`src/rtl/mem_ctrl_pkg.sv`:
```
// Shared definitions for the memory controller.
//   - Request mode encodings (MEMREQ_READ / MEMREQ_WRITE)
//   - MMIO base nibble and UART register offsets
//   - Controller FSM state and response-source types
// Optional feature macro: MEM_CTRL_UART_EN adds the UART wait states.
package mem_ctrl_pkg;

  localparam logic MEMREQ_READ  = 1'b0;
  localparam logic MEMREQ_WRITE = 1'b1;

  localparam logic [3:0]  MMIO_BASE     = 4'h1;
  localparam logic [27:0] MMIO_RX_OFF   = 28'h000_0000;
  localparam logic [27:0] MMIO_STAT_OFF = 28'h000_0004;
  localparam logic [27:0] MMIO_TX_OFF   = 28'h000_0008;

  typedef enum logic [2:0] {
    StIdle,
    StBramWait,
    StResp
`ifdef MEM_CTRL_UART_EN
    ,
    StRxWait,
    StTxWait
`endif
  } state_e;

  // Where the response data comes from when a fixed-delay wait expires.
  typedef enum logic [1:0] {
    SrcZero,
    SrcBram,
    SrcStatus
  } src_e;

  function automatic logic is_mmio(input logic [31:0] addr);
    return addr[31:28] == MMIO_BASE;
  endfunction

endpackage

```
`src/rtl/mem_ctrl.sv`:
```
// Memory controller: turns single-cycle core requests into BRAM accesses or
// UART MMIO accesses and returns a registered one-cycle completion pulse.
// Ports:
//   clk, rstn                         clock, synchronous active-low reset
//   request_enable/mode/addr/wdata/wstrb  core request (pulse, accepted in IDLE)
//   response_enable/data              registered completion pulse and read data
//   bram_en/we/addr/din, bram_dout    BRAM port (dout valid RD_LATENCY after en)
//   uart_rx_valid/data, uart_rx_pop   UART receive side
//   uart_tx_ready, uart_tx_valid/data UART transmit side
// Macro MEM_CTRL_UART_EN enables the UART MMIO registers (RX 0x0, status 0x4,
// TX 0x8). Without it every MMIO access completes at cycle 2 with data 0.
module mem_ctrl
  import mem_ctrl_pkg::*;
#(
  parameter int unsigned BRAM_AW    = 16,
  parameter int unsigned RD_LATENCY = 2
) (
  input  logic               clk,
  input  logic               rstn,
  input  logic               request_enable,
  input  logic               mode,
  input  logic [31:0]        addr,
  input  logic [31:0]        wdata,
  input  logic [3:0]         wstrb,
  output logic               response_enable,
  output logic [31:0]        data,
  output logic               bram_en,
  output logic [3:0]         bram_we,
  output logic [BRAM_AW-1:0] bram_addr,
  output logic [31:0]        bram_din,
  input  logic [31:0]        bram_dout,
  input  logic               uart_rx_valid,
  input  logic [7:0]         uart_rx_data,
  output logic               uart_rx_pop,
  input  logic               uart_tx_ready,
  output logic               uart_tx_valid,
  output logic [7:0]         uart_tx_data
);

  localparam logic [2:0] RdCnt = 3'(RD_LATENCY);

  state_e             state_q, state_d;
  src_e               src_q, src_d;
  logic [2:0]         cnt_q, cnt_d;
  logic               resp_en_q, resp_en_d;
  logic [31:0]        data_q, data_d;
  logic               bram_en_q, bram_en_d;
  logic [3:0]         bram_we_q, bram_we_d;
  logic [BRAM_AW-1:0] bram_addr_q, bram_addr_d;
  logic [31:0]        bram_din_q, bram_din_d;
  logic               rx_pop_q, rx_pop_d;
  logic               tx_valid_q, tx_valid_d;
  logic [7:0]         tx_data_q, tx_data_d;

  logic               unused_inputs;
  assign unused_inputs = ^{addr, wdata, uart_rx_data, uart_rx_valid, uart_tx_ready};

  always_ff @(posedge clk) begin
    if (!rstn) begin
      state_q     <= StIdle;
      src_q       <= SrcZero;
      cnt_q       <= '0;
      resp_en_q   <= 1'b0;
      data_q      <= '0;
      bram_en_q   <= 1'b0;
      bram_we_q   <= '0;
      bram_addr_q <= '0;
      bram_din_q  <= '0;
      rx_pop_q    <= 1'b0;
      tx_valid_q  <= 1'b0;
      tx_data_q   <= '0;
    end else begin
      state_q     <= state_d;
      src_q       <= src_d;
      cnt_q       <= cnt_d;
      resp_en_q   <= resp_en_d;
      data_q      <= data_d;
      bram_en_q   <= bram_en_d;
      bram_we_q   <= bram_we_d;
      bram_addr_q <= bram_addr_d;
      bram_din_q  <= bram_din_d;
      rx_pop_q    <= rx_pop_d;
      tx_valid_q  <= tx_valid_d;
      tx_data_q   <= tx_data_d;
    end
  end

  always_comb begin
    state_d     = state_q;
    src_d       = src_q;
    cnt_d       = cnt_q;
    resp_en_d   = 1'b0;
    data_d      = data_q;
    bram_en_d   = 1'b0;
    bram_we_d   = '0;
    bram_addr_d = bram_addr_q;
    bram_din_d  = bram_din_q;
    rx_pop_d    = 1'b0;
    tx_valid_d  = 1'b0;
    tx_data_d   = tx_data_q;

    unique case (state_q)
      StIdle: begin
        if (request_enable) begin
          // StBramWait doubles as the generic fixed-delay wait: when cnt
          // hits zero the response is issued from src on the next edge.
          state_d = StBramWait;
          cnt_d   = '0;
          src_d   = SrcZero;
          if (!is_mmio(addr)) begin
            bram_en_d   = 1'b1;
            bram_addr_d = addr[BRAM_AW+1:2];
            bram_din_d  = wdata;
            if (mode == MEMREQ_WRITE) begin
              bram_we_d = wstrb;
            end else begin
              cnt_d = RdCnt;
              src_d = SrcBram;
            end
          end else begin
`ifdef MEM_CTRL_UART_EN
            if (mode == MEMREQ_READ && addr[27:0] == MMIO_RX_OFF) begin
              state_d = StRxWait;
            end else if (mode == MEMREQ_READ && addr[27:0] == MMIO_STAT_OFF) begin
              src_d = SrcStatus;
            end else if (mode == MEMREQ_WRITE && addr[27:0] == MMIO_TX_OFF) begin
              tx_data_d = wdata[7:0];
              state_d   = StTxWait;
            end
`endif
          end
        end
      end

      StBramWait: begin
        if (cnt_q == '0) begin
          resp_en_d = 1'b1;
          state_d   = StResp;
          case (src_q)
            SrcBram:   data_d = bram_dout;
            SrcStatus: data_d = {30'b0, uart_tx_ready, uart_rx_valid};
            default:   data_d = '0;
          endcase
        end else begin
          cnt_d = cnt_q - 3'd1;
        end
      end

`ifdef MEM_CTRL_UART_EN
      StRxWait: begin
        if (uart_rx_valid) begin
          rx_pop_d  = 1'b1;
          resp_en_d = 1'b1;
          data_d    = {24'b0, uart_rx_data};
          state_d   = StResp;
        end
      end

      StTxWait: begin
        if (uart_tx_ready) begin
          // Pulse the byte out, then respond one cycle later via the wait.
          tx_valid_d = 1'b1;
          cnt_d      = '0;
          src_d      = SrcZero;
          state_d    = StBramWait;
        end
      end
`endif

      StResp: state_d = StIdle;

      default: state_d = StIdle;
    endcase
  end

  assign response_enable = resp_en_q;
  assign data            = data_q;
  assign bram_en         = bram_en_q;
  assign bram_we         = bram_we_q;
  assign bram_addr       = bram_addr_q;
  assign bram_din        = bram_din_q;
  assign uart_rx_pop     = rx_pop_q;
  assign uart_tx_valid   = tx_valid_q;
  assign uart_tx_data    = tx_data_q;

endmodule

```
`config.mk`:
```
export PLATFORM = asap7
export DESIGN_NAME = mem_ctrl
export DESIGN_NICKNAME = d
export VERILOG_FILES = /design/src/rtl/mem_ctrl_pkg.sv /design/src/rtl/mem_ctrl.sv
export SDC_FILE = /design/constraint.sdc
export NUM_CORES = 1
export LEC_CHECK = 0
export ABC_AREA = 1
export BUFFER_PORTS_ARGS = -buffer_cell BUFx2_ASAP7_75t_R
export CORE_ASPECT_RATIO = 1.4
export CORE_MARGIN = 1
export CORE_UTILIZATION = 54
export CORNER = TC
export CTS_CLUSTER_SIZE = 28
export DETAILED_ROUTE_END_ITERATION = 16
export GPL_ROUTABILITY_DRIVEN = 0
export HOLD_SLACK_MARGIN = 15.0
export PLACE_DENSITY = 0.95
export SLEW_MARGIN = 10
export SYNTH_ARGS = -nofsm -noshare
export SYNTH_HDL_FRONTEND = slang
export SYNTH_SLANG_ARGS = --single-unit
```
`constraint.sdc`:
```
# times in ps, capacitances in fF
create_clock -name clk -period 370 [get_ports clk]
set_input_delay 74 -clock clk [delete_from_list [all_inputs] [get_ports clk]]
set_output_delay 74 -clock clk [all_outputs]
set_load 10 [all_outputs]
```
==> flow_summary_export.csv, run 1 <==
group,metric,value,unit
route,first_iter_violations,143,
route,route.vias.total,4695,
power,combinationalPowerShare,27.3,%
timing,rsz0062_at_grt,"no",
timing,period_share,72.7,%
cells_and_area,final_area,80.2,sq um
logic_synthesis,synth-async-reset-ratio,0,%
cts,h-tree-depth,3,
logic_synthesis,yosysSeqAreaShare,41.6,%
worst_hold_path,hold_end,"bram_we[3]",
critical_path,reg2reg_from,"state_q[0]",
die,die_width,11.2,microns
critical_path,path_buf_inv,3,
cells_and_area,final_common_cell,"BUFx2",
cts,cts_resized,0,
timing,post-route-min-period,269,ps
power,p_leak,69.7,nW
cells_and_area,fillers,594,
timing,tightest_slew,139,ps
critical_path,slowest_stage,"DFFHQNx1",
cts,clockBufferDepth,2,
power,clkPwrFrac,26.9,%
die,rows,47,
power,switching_share,34.5,%
route,drc,0,
cells_and_area,area_growth,24.3,%
logic_synthesis,synth_cell_type_count,22,
logic_synthesis,synth-adder-area-share,0,%
cts,cts_made_buffers,9,
global_route,grt_pass1_vias,4734,
worst_hold_path,hold_depth,2,
placement,placement.io_buffers,177,
cts,cts_sinks,92,
logic_synthesis,synth_compound_area_share,16.2,%
die,die_y,14.9,microns
cts,ctsHoldBuffers,0,
worst_hold_path,hp-start,"wstrb[3]",
cells_and_area,drive_gt1_share,30.4,%
logic_synthesis,synth-simple-area-share,30.2,%
job,cap_violations,0,
cts,clk_latency,64,ps
timing,setup_viol,0,
critical_path,critPathTopFamily,"buffers and inverters",
route,wl_per_cell,1.66,microns
outcome,outcome,"complete, no violations",
logic_synthesis,yosys_warnings,1,
power,p_seq_share,45.8,%
critical_path,critPathMaxFanout,20,
timing,fin_setup_tns,0,ps
timing,slew_headroom,56.6,%
timing,maxSlewViolCount,0,
critical_path,worst-setup-path-type,"flop to flop",
power,p_per_area,8670,nW/um^2
critical_path,cp.arrival,318,ps
timing,hold_violations,0,
route,drt-total-wl,1.33,mm
power,p_sw,240,uW
critical_path,max_stage_delay,68,ps
critical_path,worst-r2r-setup-slack,101,ps
logic_synthesis,ys.flop_type,"DFFHQNx1",
cts,clkSlewWorstSetupHoldPaths,27,ps
placement,dpl.hpwl,1.05,mm
die,pin_count,210,
logic_synthesis,synth_area_leaders,"DFFHQNx1 (42%), NAND2x1 (22%), AOI21x1 (15%)",
die,core_area,116,sq um
global_route,grt_pass1_wl,2.14,mm
power,p_int,455,uW
logic_synthesis,ys_seq_elements,92,
logic_synthesis,yosys.area.top_type_share,41.6,%
logic_synthesis,synthCells,538,
die,initial_utilization,55.3,%
logic_synthesis,avgSynthCellArea,0.120,sq um
critical_path,startpoint_type,"flop",
critical_path,worstPathCellList,"INVx1 -> NAND2x2 -> INVx3 -> NAND2x2 -> BUFx3 -> NAND2x1 -> AOI21x1",
logic_synthesis,synth_comb_area_leader,"simple AND/OR/NAND/NOR gates",
die,die_area,168,sq um
cells_and_area,final_cell_mix,"BUFx2 (178), NAND2x1 (164), INVx1 (93)",
timing,fin_skew,3.89,ps
cts,post-cts-setup-buffer-count,0,
power,irDropWorstVdd,2690,uV
cts,cts-root-buf,"BUFx4",
logic_synthesis,synth_area_leader_cell,"DFFHQNx1",
critical_path,required,419,ps
logic_synthesis,synth_xor_xnor_area_share,0,%
global_route,grt_start_max_net_pins,54,
route,drt_first_pass_iters,4,
cells_and_area,layout.nets,817,
worst_hold_path,hp-class,"primary input to flop",
logic_synthesis,netlist_area,64.5,sq um
critical_path,critPathCaptureType,"flop",
critical_path,cpMostUsedCell,"NAND2x2",
cells_and_area,antenna_cells,0,
route,viasPerCell,5.85,
cts,cts_tree,"done",
placement,dpl_cell_area,78.2,sq um
critical_path,r2r_end,"data[11]",
timing,fmax,3.72,GHz
route,antenna_left,0,
global_route,grt.total_usage,9.71,%
global_route,overflow,0,
critical_path,r2r_cells,7,
-- power groups by stage --
stage | Combinational (mW) | Clock, mW | Sequential, mW
3_5_place_dp | 0.190 | 0 | 0.331
6_report | 0.190 | 0.187 | 0.318
3_3_place_gp | 0.187 | 0 | 0.331
2_1_floorplan | 0.152 | 0 | 0.331
5_1_grt | 0.197 | 0.197 | 0.319
4_1_cts | 0.190 | 0.190 | 0.319
-- metal layers --
metal  vias up  wire length [microns]  GRT usage [%]
M1        1931                      -              -
M2        2366                    431           19.2
M3         303                    624           18.9
M4          93                    178           4.83
M5           2                     96           4.90
M6           0                      0              0
M7           -                      0              0
-- cells by family after synthesis --
group                  count (synthesis)
AOI/OAI and AO/OA                     90
other                                  1
and+or+nand+nor                      217
DFF                                   92
buffers and inverters                138
-- cells in the mapped netlist (2+ instances only) --
library cell    n
NAND2x1       164
INVx1          94
DFFHQNx1       92
AOI21x1        82
BUFx2          36
OR3x1          33
NOR2x1          8
AND4x1          4
BUFx4f          3
BUFx6f          3
OAI21x1         3
AND2x2          2
AO21x1          2
NAND2x2         2
NOR2x2          2
OA21x2          2
-- through the flow --
stage | util [%] | worst slack, ps | power (mW) | cells | hold slack (ps)
floorplan | - | 125 | 0.483 | 547 | 57.7
global placement | 67.2 | 85.7 | 0.518 | 786 | 59.6
detailed placement | 67.2 | 83.0 | 0.521 | 786 | 62.3
CTS | 68.8 | 101 | 0.699 | 802 | 23.3
global route | 68.8 | 91.7 | 0.713 | 802 | 21.5
finish | 68.8 | 101 | 0.695 | 802 | 25.4
-- layout make-up --
type / count / area (sq um) / share of cell area, %
Multi-Input combinational cell: 307 / 29.9 / 37.4
Sequential cell: 92 / 26.8 / 33.5
Timing Repair Buffer: 187 / 14.0 / 17.5
Inverter: 96 / 4.27 / 5.33
Tap cell: 94 / 2.74 / 3.42
Clock buffer: 14 / 1.78 / 2.22
Tie cell: 10 / 0.437 / 0.546
Clock inverter: 2 / 0.146 / 0.182
-- state kept, by name (all words and copies together), names as in the netlist --
name,cells
bram_din,32
data,32
bram_addr,16
bram_we,4
cnt_q,3
state_q,2
bram_en,1
response_enable,1
src_q,1
-- worst max path at each step --
stage,startpoint,endpoint,slack (ps),cells after the start
after floorplan,addr[30],bram_addr[0],125,9
after global placement,addr[30],bram_addr[0],86,9
after detailed placement,addr[30],bram_addr[10],83,9
after CTS,state_q[0],data[11],101,7
after global routing,state_q[0],data[12],92,7
final,state_q[0],data[11],101,7
No activity file was read; power rests on OpenSTA's default activity.
==> run 2, diff against run 1 <==
CORE_UTILIZATION = 50   (was 54)
PLACE_DENSITY = 0.93   (was 0.95)
clock period = 265 ps   (was 370 ps; I/O delays follow)
==> run 2 against run 1 <==
Against the previous run: total power up 43%; routed wire length up 8.3%; count of clock-buffer cells in the layout down 2; final cell count up 8.6%; clock skew up 0.89 ps; worst hold slack worse by 2.3 ps; core utilization down 1.1 points; critical path type unchanged; cell area up 6.8%; sequential power up 40%; setup slack worse by 73 ps; via count up 6.3%; first-iteration DRC count down 57%.
==> flow_summary_export.csv, run 2 (synthesized netlist as in run 1, its figures left out) <==
group,metric,value,unit
cts,cts_sinks,92,
cells_and_area,layout.nets,882,
power,p_leak,75.9,nW
cells_and_area,drive_gt1_share,36.2,%
timing,fin_setup_tns,0,ps
job,cap_violations,0,
die,die_y,15.4,microns
route,drt_first_pass_iters,3,
timing,hold_violations,0,
timing,rsz0062_at_grt,"no",
power,total_power,992,uW
global_route,overflow,0,
timing,post-route-min-period,237,ps
cts,clk_latency,65,ps
die,core_area,126,sq um
die,die_width,11.6,microns
timing,maxSlewViolCount,0,
critical_path,critPathCaptureType,"flop",
cts,h-tree-depth,3,
timing,setup_viol,0,
global_route,grt_pass1_vias,5094,
placement,dpl.hpwl,1.07,mm
route,wl_per_cell,1.65,microns
cts,post-cts-setup-buffer-count,0,
cts,cts-root-buf,"BUFx4",
outcome,outcome,"complete, no violations",
timing,setup_slack,28.0,ps
cts,cts_made_buffers,9,
cells_and_area,final_common_cell,"BUFx2",
power,p_per_area,11600,nW/um^2
timing,fmax,4.22,GHz
route,drc,0,
global_route,grt_pass1_wl,2.33,mm
cts,cts_tree,"done",
route,antenna_left,0,
cts,cts_resized,0,
worst_hold_path,hp-class,"primary input to flop",
timing,slew_headroom,69.4,%
cells_and_area,final_cells,871,
critical_path,critPathMaxFanout,20,
placement,placement.io_buffers,177,
cts,clkSlewWorstSetupHoldPaths,29,ps
critical_path,worst-setup-path-type,"flop to flop",
die,rows,49,
cells_and_area,area_growth,32.8,%
die,initial_utilization,51.0,%
cells_and_area,antenna_cells,0,
critical_path,required,319,ps
route,route.vias.total,4992,
cts,clockBufferDepth,2,
placement,place_inst,798,
die,pin_count,210,
die,die_area,179,sq um
timing,fin_skew,4.79,ps
placement,dp_worst_setup_slack,24.4,ps
timing,tightest_slew,98.0,ps
cells_and_area,fillers,587,
critical_path,cp.arrival,291,ps
route,drt-total-wl,1.44,mm
critical_path,startpoint_type,"flop",
global_route,grt_start_max_net_pins,37,
cells_and_area,final_cell_mix,"BUFx2 (235), NAND2x1 (164), INVx1 (93)",
route,first_iter_violations,62,
global_route,grt.total_usage,9.89,%
route,viasPerCell,5.73,
power,irDropWorstVdd,4570,uV
timing,whs,23.1,ps
timing,period_share,89.5,%
-- run 2: cell count changes in the layout (fill, tap and decap cells not counted), sizes merged --
cell,previous run,this run
INV,98,100
BUF,201,264
-- run 2: critical path: stages, from the launching register on --
cell and delay (ps):
DFFHQNx1 75, NAND3x2 23, NOR2x2 20, BUFx3 46, AND4x1 41, BUFx2 19
-- run 2: routing by layer --
layer  wire [microns]  part of all wire, %  GRT usage [%]  vias to the layer above
M1                  -                    -              -                     2061
M2                447                   31           18.6                     2507
M3                719                   50           20.7                      336
M4                183                   13           4.64                       88
M5                 90                  6.3           4.41                        0
M6                  0                    0              0                        0
M7                  0                    0              0                        -
-- run 2: worst paths after layout --
check        slack, ps         start  cells past startpoint    endpoint
max                 28    state_q[1]                      5  bram_we[1]
min reg2reg         63      cnt_q[2]                      1    cnt_q[2]
min                 23  bram_dout[4]                      4     data[4]
max reg2reg         28    state_q[1]                      5  bram_we[1]
-- run 2: timing repair --
| item | 4_1_cts | 5_1_grt |
|---|---|---|
| endpoints found under the hold margin | 52 | 1 |
| hold buffers | 56 | 1 |
| setup endpoints to repair | 0 | 0 |
-- run 2: metrics by stage --
| stage | util [%] | cell area (sq um) |
|---|---|---|
| global placement | 62.9 | 79.6 |
| detailed placement | 62.9 | 79.6 |
| CTS | 67.7 | 85.6 |
| global route | 67.7 | 85.6 |
| finish | 67.7 | 85.6 |
| floorplan | - | 64.9 |
-- run 2: power by group --
part	internal (mW)	switching (mW)	leakage [nW]	total (mW)
clock	0.117	0.142	2.40	0.260
sequential	0.437	0.00765	20.4	0.445
combinational	0.0880	0.199	53.0	0.287
total	0.642	0.349	75.9	0.992
-- run 2: final cells by class --
class                   count  area (sq um)  share of cell area [%]
multi-input cells         307          29.9                    35.0
flip-flops and latches     92          26.8                    31.3
repair buffers            252          19.4                    22.6
inverters                  96          4.27                    4.99
well taps                  98          2.86                    3.34
clock buffers              12          1.55                    1.80
tie cells                  10         0.437                   0.511
clock inverters             4         0.350                   0.409
==> run 3, diff against run 2 <==
CORE_ASPECT_RATIO = 0.5   (was 1.4)
==> run 3 against run 2 <==
Against the previous run: sequential power barely moved; core utilization decreased by 0.84 points; non-clock buffer count down 6; final cell count decreased by 5.4%; sequential share of layout area grew 0.72 points; routed wire length decreased by 3.5%; die area grew 1.2%; cell area down 2.2%; largest cell class unchanged.
==> flow_summary_export.csv, run 3 (synthesized netlist as in run 1, its figures left out) <==
group,metric,value,unit
critical_path,worst-setup-path-type,"flop to flop",
die,die_area,181,sq um
cts,post-cts-setup-buffer-count,0,
route,viasPerCell,6.13,
critical_path,cp.arrival,291,ps
timing,rsz0062_at_grt,"no",
cells_and_area,layout.nets,876,
cells_and_area,antenna_cells,0,
cts,clk_latency,63,ps
critical_path,slowest_stage,"DFFHQNx1",
cells_and_area,final_cell_mix,"BUFx2 (235), NAND2x1 (164), INVx1 (93)",
route,m2_length,431,microns
outcome,outcome,"complete, no violations",
cts,cts_tree,"done",
critical_path,critPathCaptureType,"flop",
timing,whs,21.0,ps
route,drt-total-wl,1.39,mm
worst_hold_path,hp-class,"primary input to flop",
cts,cts_sinks,92,
route,drt_first_pass_iters,3,
route,wl_m3,698,microns
power,p_per_area,11600,nW/um^2
timing,maxSlewViolCount,0,
placement,placement.io_buffers,177,
timing,fmax,4.17,GHz
timing,hold_violations,0,
power,irDropWorstVdd,4570,uV
cts,h-tree-depth,3,
die,die_y,10.0,microns
route,wl_m4,140,microns
route,wl_per_cell,1.69,microns
cells_and_area,fin_util,66.9,%
timing,fin_skew,3.70,ps
cells_and_area,final_area,83.7,sq um
timing,setup_viol,0,
cts,cts_resized,0,
die,initial_utilization,51.5,%
cts,clkSlewWorstSetupHoldPaths,25,ps
cts,cts_made_buffers,9,
route,route.vias.total,5051,
die,rows,29,
critical_path,max_stage_delay,68,ps
timing,slew_headroom,68.9,%
power,p_leak,74.7,nW
die,core_area,125,sq um
die,pin_count,210,
critical_path,critPathMaxFanout,33,
job,cap_violations,0,
cells_and_area,final_common_cell,"BUFx2",
critical_path,startpoint_type,"flop",
placement,dpl_cell_area,77.9,sq um
global_route,grt_pass1_wl,2.20,mm
timing,period_share,90.5,%
cts,cts-root-buf,"BUFx4",
cts,clockBufferDepth,2,
route,antenna_left,0,
critical_path,cpMostUsedCell,"NAND2x2",
timing,fin_setup_tns,0,ps
critical_path,worstPathCellList,"INVx1 -> NAND2x2 -> INVx3 -> NAND2x2 -> BUFx6f -> NAND2x1 -> AOI21x1",
cells_and_area,area_growth,29.8,%
die,die_width,18.1,microns
timing,tightest_slew,99.6,ps
timing,post-route-min-period,240,ps
route,drc,0,
critical_path,critPathTopFamily,"buffers and inverters",
critical_path,required,316,ps
global_route,grt_pass1_vias,5088,
cts,ctsHoldBuffers,56,
placement,dpl.hpwl,960,microns
critical_path,path_buf_inv,3,
global_route,grt.total_usage,9.30,%
route,first_iter_violations,100,
global_route,grt_start_max_net_pins,54,
cells_and_area,drive_gt1_share,35.6,%
global_route,overflow,0,
-- run 3: changes by cell type in the layout (fill, tap and decap cells not counted), sizes merged --
cell,previous run,this run
BUF,264,261
INV,100,96
-- run 3: layer usage --
layer  GRT usage (%)  up-vias  part of all wire, %
M5              4.50        0                  8.6
M6                 0        0                    0
M1                 -     2048                    -
M7                 0        -                    0
M3              20.0      334                   50
M4              4.01      144                   10
M2              16.9     2525                   31
-- run 3: worst min-delay path: stages --
cell and delay, ps:
BUFx2 24, OAI21x1 11, NOR2x1 11
-- run 3: worst paths after layout --
path / to / slack, ps / cells after the start / startpoint
worst min register to register: cnt_q[2] / 60 / 1 / cnt_q[2]
worst max register to register: data[5] / 25 / 7 / state_q[0]
worst min-delay path: cnt_q[1] / 21 / 3 / rstn
worst max-delay path: data[5] / 25 / 7 / state_q[0]
-- run 3: power breakdown --
group	leakage, nW	internal (mW)	switching, mW
clock network	2.10	0.114	0.129
logic	52.2	0.0855	0.198
registers	20.4	0.437	0.00750
total	74.7	0.637	0.334
-- run 3: layout make-up --
| class | instances | area, sq um |
|---|---|---|
| sequential | 92 | 26.8 |
| multi-input combinational | 307 | 29.9 |
| tap | 58 | 1.69 |
| fill | 598 | 41.5 |
| clock buffer | 15 | 1.71 |
| inverter | 96 | 4.27 |
| tie | 10 | 0.437 |
| timing repair buffer | 246 | 18.8 |
-- run 3: metrics by stage --
step	std cells	power, mW	worst slack [ps]
CTS	824	0.974	30.0
global placement	753	0.729	26.6
detailed placement	753	0.731	23.5
global route	824	0.995	17.4
floorplan	547	0.674	31.6
finish	824	0.971	25.1
